$ cat config.mk
export PLATFORM = ihp-sg13g2
export DESIGN_NAME = dac_spi_master
export DESIGN_NICKNAME = d
export VERILOG_FILES = /design/src/rtl/dac_spi_master.sv
export SDC_FILE = /design/constraint.sdc
export NUM_CORES = 1
export LEC_CHECK = 0
export BUFFER_PORTS_ARGS = -buffer_cell sg13g2_buf_1
export CAP_MARGIN = 20
export CORE_UTILIZATION = 35
export DETAILED_ROUTE_END_ITERATION = 6
export GPL_TIMING_DRIVEN = 0
export PLACE_DENSITY = 0.58
export SYNTH_ARGS = -nofsm -noshare
export SYNTH_HDL_FRONTEND = slang
export SYNTH_SLANG_ARGS = --single-unit
$ cat constraint.sdc
create_clock -name clk -period 1.8 [get_ports clk]
set_input_delay 0.18 -clock clk [delete_from_list [all_inputs] [get_ports clk]]
set_output_delay 0.18 -clock clk [all_outputs]
set_load 0.1 [all_outputs]
$ cat src/rtl/dac_spi_master.sv
// rtl/dac_spi_master.sv - multi-channel SPI master for serial DACs, one sync frame per channel
// Optional: define DAC_SPI_AUTO_EN for continuous mode (re-latch ch_data after every transfer).
module dac_spi_master #(
  parameter int WORD_W  = 16,
  parameter int NUM_CH  = 2,
  parameter int CLK_DIV = 2
) (
  input  logic                     clk,
  input  logic                     rst_n,
  input  logic                     start,
  input  logic [NUM_CH*WORD_W-1:0] ch_data,
  output logic                     busy,
  output logic                     done,
  output logic                     dac_sclk,
  output logic                     dac_sout,
  output logic                     dac_sync
);
  localparam int TOP   = NUM_CH*WORD_W-1;
  localparam int PH_W  = $clog2(2*CLK_DIV);
  localparam int BIT_W = $clog2(WORD_W);
  localparam int CH_W  = (NUM_CH > 1) ? $clog2(NUM_CH) : 1;
  localparam logic [PH_W-1:0]  H_LAST   = PH_W'(CLK_DIV-1);
  localparam logic [PH_W-1:0]  G_LAST   = PH_W'(2*CLK_DIV-1);
  localparam logic [BIT_W-1:0] BIT_LAST = BIT_W'(WORD_W-1);
  localparam logic [CH_W-1:0]  CH_LAST  = CH_W'(NUM_CH-1);

  typedef enum logic [2:0] {IDLE, LOAD, LOW, HIGH, GAP} state_t;

  state_t           state;
  logic [PH_W-1:0]  ph;
  logic [BIT_W-1:0] bit_cnt;
  logic [CH_W-1:0]  ch;
  logic [TOP:0]     sreg;
  logic [TOP:0]     ch_rev;

  // Channel 0 sits at the top so one continuous left shift walks every frame in order.
  for (genvar c = 0; c < NUM_CH; c++) begin : g_rev
    assign ch_rev[(NUM_CH-c)*WORD_W-1 -: WORD_W] = ch_data[c*WORD_W +: WORD_W];
  end

  always_ff @(posedge clk or negedge rst_n) begin
    if (!rst_n) begin
      state    <= IDLE;
      ph       <= '0;
      bit_cnt  <= '0;
      ch       <= '0;
      sreg     <= '0;
      busy     <= 1'b0;
      done     <= 1'b0;
      dac_sclk <= 1'b1;
      dac_sout <= 1'b0;
      dac_sync <= 1'b1;
    end else begin
      done <= 1'b0;
      case (state)
        IDLE: begin
          if (start) begin
            sreg     <= ch_rev;
            ch       <= '0;
            ph       <= '0;
            busy     <= 1'b1;
            dac_sync <= 1'b0;
            dac_sclk <= 1'b1;
            dac_sout <= ch_data[WORD_W-1];
            state    <= LOAD;
          end
        end
        LOAD: begin
          if (ph == H_LAST) begin
            ph       <= '0;
            bit_cnt  <= '0;
            dac_sclk <= 1'b0;
            state    <= LOW;
          end else begin
            ph <= ph + PH_W'(1);
          end
        end
        LOW: begin
          if (ph == H_LAST) begin
            ph       <= '0;
            dac_sclk <= 1'b1;
            state    <= HIGH;
          end else begin
            ph <= ph + PH_W'(1);
          end
        end
        HIGH: begin
          if (ph == H_LAST) begin
            ph   <= '0;
            sreg <= sreg << 1;
            if (bit_cnt == BIT_LAST) begin
              dac_sync <= 1'b1;
              dac_sout <= 1'b0;
              state    <= GAP;
            end else begin
              bit_cnt  <= bit_cnt + BIT_W'(1);
              dac_sout <= sreg[TOP-1];
              dac_sclk <= 1'b0;
              state    <= LOW;
            end
          end else begin
            ph <= ph + PH_W'(1);
          end
        end
        GAP: begin
          if (ph == G_LAST) begin
            ph <= '0;
            if (ch != CH_LAST) begin
              ch       <= ch + CH_W'(1);
              dac_sync <= 1'b0;
              dac_sout <= sreg[TOP];
              state    <= LOAD;
            end else begin
              done <= 1'b1;
`ifdef DAC_SPI_AUTO_EN
              sreg     <= ch_rev;
              ch       <= '0;
              dac_sync <= 1'b0;
              dac_sout <= ch_data[WORD_W-1];
              state    <= LOAD;
`else
              busy  <= 1'b0;
              state <= IDLE;
`endif
            end
          end else begin
            ph <= ph + PH_W'(1);
          end
        end
        default: state <= IDLE;
      endcase
    end
  end
endmodule

# Word-level counts from Yosys, hierarchy flattened
# Cells that the tools add are included.
# word_totals
register_bits	47
in_bits	35
output_inout_bits	5
# op_classes
addsub	3
eq_ne	16
n_mux	46
n_reduce_logical	17
# ops
op	n
$mux 32	2
$pmux 32 s2	1
$mux 1	23
$mux 3	6
$ne 2x2->1 const B	9
$pmux 3 s5	1
$mux 4	3
$reduce_and 6->1	2
$reduce_and 5->1	2
$pmux 4 s2	1
$reduce_and 4->1	2
$eq 3x2->1 const B	2
$mux 2	3
$pmux 1 s3	2
$pmux 2 s3	1
$reduce_and 3->1	2
$reduce_bool 2->1	3
$reduce_bool 3->1	2
$add 4x1->4 const B	1
$eq 4x4->1 const B	1
$pmux 1 s2	2
$pmux 1 s4	1
$reduce_bool 4->1	1
$eq 3x1->1 const B	1
other kinds (8)	8

# Longest topological paths before layout
# Gate-level depths: netlist (run 1).
# depth
depth_word	4
ltp_mapped	8
ltp_nobuf	5

# Worst setup path before layout (run 1)
# No wires, ideal clock.
# synth_path
path_kind	register to register
from	register state[1]
to	register state[2]
setup_time_ns	0.119
arrival_time_ns	0.959
required_ns	1.681
path_slack_ns	0.722
stages_incl_launch_ff	8
path_buffers	2
cell_sequence	dfrbpq_1 -> buf_16 -> or2_1 -> buf_4 -> mux2_1 -> a221oi_1 -> nor2_1 -> or2_1
# synth_between
elab_chain_cells	3
elab_cells_between_ends	12
classes_between	eq/ne (9); mux (1); reduce/logical (2)
# synth_lines
item	line_no	source
start, declared	29	state_t state;
start signal, assigned	43	state <= IDLE;
start signal, assigned	65	state <= LOAD;
start signal, assigned	73	state <= LOW;
$eq 3x1->1 (tied with other cells)	55	case (state)
$ne 2x2->1 (no line)	--	
$reduce_and 5->1 (no line)	--	
# Several ways; a longest one is shown, not always the timed one.
# A chain may end at the register's enable or synchronous reset.

# Worst setup path in the final report (run 1)
# layout_path
from	register state[1]
to	register sreg[8]
# layout_between
elab_chain_cells	3
elab_cells_between_ends	7
classes_between	eq/ne (3); mux (1); reduce/logical (3)
# layout_lines
item	line_no	source
$eq 3x2->1 / $logic_not 3->1 (equally long branches)	55	
$ne 2x2->1 (no line) / $reduce_bool 2->1 (equally long branches)	--	
$reduce_and 3->1 (no line)	--	
end signal, assigned	58	sreg <= ch_rev;
end signal, assigned	90	sreg <= sreg << 1;
end, declared	33	logic [TOP:0] sreg;
# Several ways; a longest one is shown, not always the timed one.

==> out/qor.txt, run 1 <==
=================================================================================================
Result of the run                                                                    finished, final reports clean
Final critical-path required period                                                       1.64 ns
Critical path arrival                                                                     1.76 ns
Fraction of layout instances using a drive strength above 1                                 8.66%
Detail-routed via count per cell                                                             6.01
Cell types with the largest area share after synthesis                               sg13g2_dfrbpq_1, sg13g2_mux2_1, sg13g2_o21ai_1
Fin. max-slew vios                                                                              0
Tap cell instance count                                                                         0
FF-to-FF setup slack                                                                      0.16 ns
Filler Cell Count                                                                             740
Startpoint type of the worst setup path                                                      flop
Instance area after placement                                                        0.00485 mm^2
Cell total after placement                                                                    267
Sink of the worst hold path                                                          sreg[0]$_DFFE_PN0P_
Die Ht                                                                                     148 um
Aggregate routed wire length                                                              7210 um
Buffer levels on the longest clock path                                                         2
Proportion of synthesized chip area in sequential cells                                     51.9%
Placement row count                                                                            29
Diodes inserted                                                                                 0
ANT nets after route                                                                            0
Number of distinct library cell variants in the gate-level netlist after synthesis             27
Total power                                                                               4.02 mW
Post-CTS Setup Inserts                                                                          0
Metal3 wire len                                                                           3440 um
Area of the core region                                                               0.0123 mm^2
Iteration-0 DRC count of the detailed router                                                   98
Maximum operating frequency                                                             0.608 GHz
RR Startpoint                                                                        state[1]$_DFFE_PN0P_
Placer Congestion                                                                           0.457
Largest stage delay, worst path                                                           0.23 ns
Mean cell area of the mapped netlist                                                    21.0 um^2
Endpoint required time on the critical path                                               1.91 ns
Number of sinks on the clock net                                                               47
H-tree levels                                                                                   3
Hold crit path type                                                                        in2reg
Die W                                                                                      148 um
Endpoint of the worst-slack reg-to-reg timing path                                   sreg[8]$_DFFE_PN0P_
Gate Count Post-Synth                                                                         211
Initial Utilization                                                                         36.1%
TritonCTS clock tree                                                                         done
Wire length of the first global-routing pass                                            11,300 um
Capturing element type of the critical path                                                  flop
Metal4 WL post-DR                                                                            0 um
Share of the cycle needed by the critical path after routing                                91.3%
Register bit total from synthesis                                                              47
Worst min-delay path startpoint                                                       ch_data[16]
Sum of net half-perimeters after detailed placement                                       5430 um
Via count of the first global-routing pass                                                  1,847
Maximum number of pins on one net before global-route repair                                    9
Max Cap Violations                                                                              0
Area grow syn2layout                                                                        12.3%
Share of the synthesized area in the top cell type                                          51.9%
DRC viols                                                                                       0
Vias                                                                                        1,666
RSZ-0062 raised after global routing                                                        false
Most common flop cell mapped by yosys                                                sg13g2_dfrbpq_1
Count of nets after finishing                                                                 313
Area of the die                                                                       0.0218 mm^2
Worst reg-to-reg path cell count                                                                9
Final standard cell count with taps included and fillers excluded                             277
Total power density per cell area                                                     806 mW/mm^2
Finished layout cell area                                                            0.00499 mm^2
Yosys synthesis warning count                                                                   1
Antenna violations before repair                                                                0
Worst-Skew Late Latency                                                                   0.23 ns
Setup CP Type                                                                             reg2reg
Average routed wire per standard cell                                                     26.0 um
Post-route setup TNS                                                                         0 ns
Reg clk slew, reported paths                                                              0.05 ns
Worst slew slack as a fraction of its limit                                                 83.1%
Critical-path maximum fanout                                                                    8
Remaining global-route overflow                                                                 0
Cell chain of the critical path                                                      buf_16 > buf_1 > nor2_2 > nand2_2 > a21oi_1 > buf_4 > buf_8 > buf_1 > mux2_1
Count of pins on the block boundary                                                            40
Setup violations, final                                                                         0
Leakage power                                                                              488 nW
Endpoints failing hold                                                                          0
Total clock buffers created by CTS                                                              9
Number of port buffers                                                                         39
Detailed-routing iteration count for the pre-antenna-repair pass                                3
Worst hold path depth                                                                           3
Root Buffer                                                                          sg13g2_buf_4
Dominant cell type by count on the critical path                                     sg13g2_buf_1
Maximum resistive drop on vdd                                                            0.0164 V
Sum of routed wire segments on Metal2                                                     3780 um
Worst-margin pin slew                                                                    0.424 ns
Largest area contributor in the netlist                                              sg13g2_dfrbpq_1
Standard cell with the maximum stage delay on the critical path                      sg13g2_buf_1
Overall global routing resource usage                                                       4.74%
Final setup skew                                                                       0.00635 ns
Post-synth design cell area                                                          0.00444 mm^2
Number of max-fanout violations in the final report                                             0
Syn_nets                                                                                      246
=================================================================================================
## worst max-delay path: cells and delay by family (launching register included)
| family | cells | cell delay [ns] |
|---|---|---|
| buf+inv | 5 | 0.70 |
| flops | 1 | 0.21 |
| simple gates | 2 | 0.30 |
| compound gates | 1 | 0.10 |
| mux | 1 | 0.22 |
## kinds of logic (layout without fill, tap and decap cells)
group | after synthesis | count (layout) | synth area share [%]
flip-flops | 47 | 47 | 51.9
AO/OA/AOI/OAI | 33 | 33 | 7.35
buffers and inverters | 21 | 87 | 6.46
AND/OR/NAND/NOR | 50 | 50 | 9.81
multiplexers | 60 | 60 | 24.5
## Yosys cell counts, drive strengths merged (2+ instances only)
| cell type | n |
|---|---|
| a22oi | 4 |
| and2 | 2 |
| nand3 | 3 |
| nand2 | 15 |
| buf | 12 |
| and4 | 2 |
| inv | 9 |
| nor2b | 2 |
| nor2 | 12 |
| nand2b | 3 |
| a21oi | 10 |
| mux2 | 60 |
| a21o | 4 |
| nor3 | 5 |
| o21ai | 14 |
| dfrbpq | 47 |
| or2 | 3 |
## cell usage in the layout (no fill, tap or decap), types with 3 or more instances in the layout
| cell | netlist | final |
|---|---|---|
| sg13g2_or2_1 | 3 | 3 |
| sg13g2_nand3_1 | 3 | 3 |
| sg13g2_mux2_1 | 60 | 60 |
| sg13g2_buf_1 | 2 | 56 |
| sg13g2_buf_8 | 3 | 3 |
| sg13g2_a21oi_1 | 10 | 10 |
| sg13g2_nand2b_1 | 3 | 3 |
| sg13g2_nor2_1 | 10 | 10 |
| sg13g2_a22oi_1 | 4 | 4 |
| sg13g2_dfrbpq_1 | 47 | 47 |
| sg13g2_nand2_1 | 14 | 14 |
| sg13g2_o21ai_1 | 14 | 14 |
| sg13g2_inv_1 | 9 | 10 |
| sg13g2_nor3_1 | 5 | 5 |
| sg13g2_buf_2 | 2 | 4 |
| sg13g2_a21o_1 | 4 | 4 |
| sg13g2_buf_4 | 3 | 12 |
## metrics by stage
stage	setup slack [ns]	hold WS, ns	utilization, %
after global routing	0.00760	0.110	40.5
after CTS	0.0397	0.123	40.5
final	0.156	0.142	40.5
after global placement	0.166	0.287	38.4
after floorplan	0.722	0.273	-
after detailed placement	0.0546	0.291	39.4
## layout make-up
type	instances	area, um^2	area share, %
plain buffers	12	238	4.77
clock buffers	9	131	2.62
clock inverters	1	5.44	0.109
inverters	9	49.0	0.983
multi-input cells	143	1850	37.1
flip-flops and latches	47	2300	46.2
repair buffers	56	410	8.22
## state kept, by name (all words and copies together) (netlist names)
name      count
state         3
bit_cnt       4
busy          1
done          1
dac_sclk      1
ch            1
dac_sout      1
sreg         32
ph            2
dac_sync      1
## power by group
part	internal, mW	switching (mW)	total, mW
sequential	2.04	0.154	2.20
clock	0.186	0.230	0.417
combinational	0.827	0.577	1.40
## routing by layer
layer | GRT usage (%) | up-vias | part of all wire (%)
Metal5 | 0 | - | 0
Metal4 | 0 | 0 | 0
Metal3 | 8.09 | 2 | 48
Metal2 | 11.2 | 750 | 52
Metal1 | - | 914 | -
## worst max-delay path by stage
stage	from	to
5_1_grt	state[1]$_DFFE_PN0P_	sreg[8]$_DFFE_PN0P_
6_report	state[1]$_DFFE_PN0P_	sreg[8]$_DFFE_PN0P_
4_1_cts	state[2]$_DFFE_PN0P_	sreg[25]$_DFFE_PN0P_
3_5_place_dp	state[2]$_DFFE_PN0P_	sreg[18]$_DFFE_PN0P_
3_3_place_gp	rst_n	sreg[11]$_DFFE_PN0P_
2_1_floorplan	state[1]$_DFFE_PN0P_	state[2]$_DFFE_PN0P_
## what timing repair did
item / 4_1_cts / 5_1_grt
hold buffers: 0 / 0
setup endpoints to repair: 0 / 11
gates resized for setup: 0 / 2
No activity file was read; power rests on OpenSTA's default activity.
==> run 2: changes to the inputs <==
- PLACE_DENSITY: 0.58 -> 0.57
==> out/qor.txt, run 2 (synthesis results as in run 1) <==
================================================================================
Cell total after placement                                                   267   unchanged
Hold crit path type                                                       in2reg   unchanged
ANT nets after route                                                           0   unchanged
Worst-margin pin slew                                                   0.425 ns   was 0.424 ns
Proportion of total power due to net switching                             24.0%   was 23.9%
Total power                                                              4.02 mW   about the same
Buffer levels on the longest clock path                                        2   unchanged
Flip-flop count of the largest register after layout                          32   unchanged
Area of the core region                                              0.0123 mm^2   unchanged
Total power density per cell area                                    806 mW/mm^2   about the same
Final setup skew                                                      0.00344 ns   was 0.00635 ns
Overall global routing resource usage                                      5.00%   was 4.74%
Die W                                                                     148 um   unchanged
Leading cell types in the layout, fill and taps excluded            sg13g2_mux2_1, sg13g2_buf_1, sg13g2_dfrbpq_1, sg13g2_nand2_1, sg13g2_o21ai_1   unchanged
Area grow syn2layout                                                       12.3%   unchanged
Number of sinks on the clock net                                              47   unchanged
TritonCTS clock tree                                                        done   unchanged
Register share of total power                                              54.7%   about the same
Internal power of the cells                                              3.06 mW   about the same
Finished Core Util                                                         40.5%   unchanged
Worst-Skew Late Latency                                                  0.23 ns   about the same
Critical-path maximum fanout                                                   8   unchanged
Maximum number of pins on one net before global-route repair                   9   unchanged
Power spent charging and discharging nets                               0.963 mW   was 0.961 mW
Average routed wire per standard cell                                    26.5 um   was 26.0 um
Largest regs                                                        sreg x32, bit_cnt x4, state x3   unchanged
RSZ-0062 raised after global routing                                       false   unchanged
Capturing element type of the critical path                                 flop   unchanged
Critical path arrival                                                    1.73 ns   was 1.76 ns
DRC viols                                                                      0   unchanged
Endpoint required time on the critical path                              1.92 ns   was 1.91 ns
Fraction of layout instances using a drive strength above 1                8.66%   unchanged
Placer Congestion                                                          0.460   was 0.457
Die Ht                                                                    148 um   unchanged
Post-route setup TNS                                                        0 ns   unchanged
Placement row count                                                           29   unchanged
Detail-routed via count per cell                                            5.99   was 6.01
Fin. max-slew vios                                                             0   unchanged
Sum of net half-perimeters after detailed placement                      5590 um   was 5430 um
Total clock buffers created by CTS                                             9   unchanged
Leakage power                                                             482 nW   was 488 nW
Commonest non-fill, non-tap cell in the layout                      sg13g2_mux2_1   unchanged
Post-CTS Setup Inserts                                                         0   unchanged
Endpoints failing hold                                                         0   unchanged
Antenna violations before repair                                               0   unchanged
Number of max-fanout violations in the final report                            0   unchanged
Number of port buffers                                                        39   unchanged
Diodes inserted                                                                0   unchanged
Startpoint type of the worst setup path                                     flop   unchanged
Detailed-routing iteration count for the pre-antenna-repair pass               4   was 3
Power share of the clock group                                             10.3%   was 10.4%
Root Buffer                                                         sg13g2_buf_4   unchanged
Maximum resistive drop on vdd                                          0.00453 V   was 0.0164 V
Combinational fraction of design power                                     34.9%   was 35.0%
Max Cap Violations                                                             0   unchanged
Largest Register                                                            sreg   unchanged
Vias                                                                       1,660   was 1,666
Worst slew slack as a fraction of its limit                                83.0%   was 83.1%
Setup violations, final                                                        0   unchanged
Hold Worst Slack                                                        0.113 ns   was 0.142 ns
Tap cell instance count                                                        0   unchanged
Setup CP Type                                                            reg2reg   unchanged
Final standard cell count with taps included and fillers excluded            277   unchanged
Maximum operating frequency                                            0.619 GHz   was 0.608 GHz
H-tree levels                                                                  3   unchanged
Count of nets after finishing                                                313   unchanged
Count of pins on the block boundary                                           40   unchanged
Share of the cycle needed by the critical path after routing               89.7%   was 91.3%
Wire length of the first global-routing pass                           12,000 um   was 11,300 um
Remaining global-route overflow                                                0   unchanged
Reg clk slew, reported paths                                             0.05 ns   about the same
Via count of the first global-routing pass                                 1,928   was 1,847
Aggregate routed wire length                                             7350 um   was 7210 um
Iteration-0 DRC count of the detailed router                                  71   was 98
Area of the die                                                      0.0218 mm^2   unchanged
Final critical-path required period                                      1.61 ns   was 1.64 ns
Initial Utilization                                                        36.1%   unchanged
Result of the run                                                   finished, final reports clean   unchanged
================================================================================
[run 2: layer usage]
layer | GRT usage, % | routed length [um] | part of all wire (%)
Metal4 | 0 | 19 | 0.26
Metal2 | 12.0 | 3890 | 53
Metal3 | 8.38 | 3440 | 47
Metal5 | 0 | 0 | 0
[run 2: power groups by stage]
stage,Clock [mW],Combinational (mW),Sequential [mW]
2_1_floorplan,0,1.14,2.20
3_3_place_gp,0,1.35,2.22
3_5_place_dp,0,1.41,2.22
4_1_cts,0.430,1.43,2.20
5_1_grt,0.472,1.55,2.24
6_report,0.414,1.40,2.20
[run 2: area by class of cell]
cell class / instances / area (um^2)
buffer: 12 / 238
clock buffer: 9 / 131
clock inverter: 1 / 5.44
fill: 770 / 7330
inverter: 9 / 49.0
multi-input combinational: 143 / 1850
sequential: 47 / 2300
timing repair buffer: 56 / 410
[run 2: final timing paths]
kind                                 startpoint                   end  slack, ns  cells past startpoint
setup reg to reg           state[1]$_DFFE_PN0P_  sreg[19]$_DFFE_PN0P_       0.19                      9
hold reg to reg            dac_sync$_DFFE_PN1P_  dac_sync$_DFFE_PN1P_       0.30                      2
max in group asynchronous                 rst_n  sreg[20]$_DFFE_PN0P_       0.95                      4
min in group asynchronous                 rst_n  sreg[28]$_DFFE_PN0P_       0.27                      2
hold / removal                      ch_data[16]   sreg[0]$_DFFE_PN0P_       0.11                      3
setup / recovery           state[1]$_DFFE_PN0P_  sreg[19]$_DFFE_PN0P_       0.19                      9
[run 2: what timing repair did]
action / 4_1_cts / 5_1_grt
setup endpoints to repair: 0 / 12
gates resized for setup: 0 / 2
hold buffers: 0 / 0
[run 2: through the flow]
stage          worst slack (ns)  instance area, um^2
2_1_floorplan             0.722                 4440
3_3_place_gp              0.163                 4720
3_5_place_dp             0.0346                 4850
4_1_cts                  0.0136                 4980
5_1_grt                  0.0416                 4990
6_report                  0.185                 4990
[run 2: critical path: stages (launching register included)]
cell             delay (ns)
sg13g2_dfrbpq_1        0.21
sg13g2_buf_16          0.09
sg13g2_buf_1           0.13
sg13g2_nor2_2          0.16
sg13g2_nand2_2         0.12
sg13g2_a21oi_1         0.10
sg13g2_buf_4           0.15
sg13g2_buf_8           0.09
sg13g2_buf_1           0.21
sg13g2_mux2_1          0.22
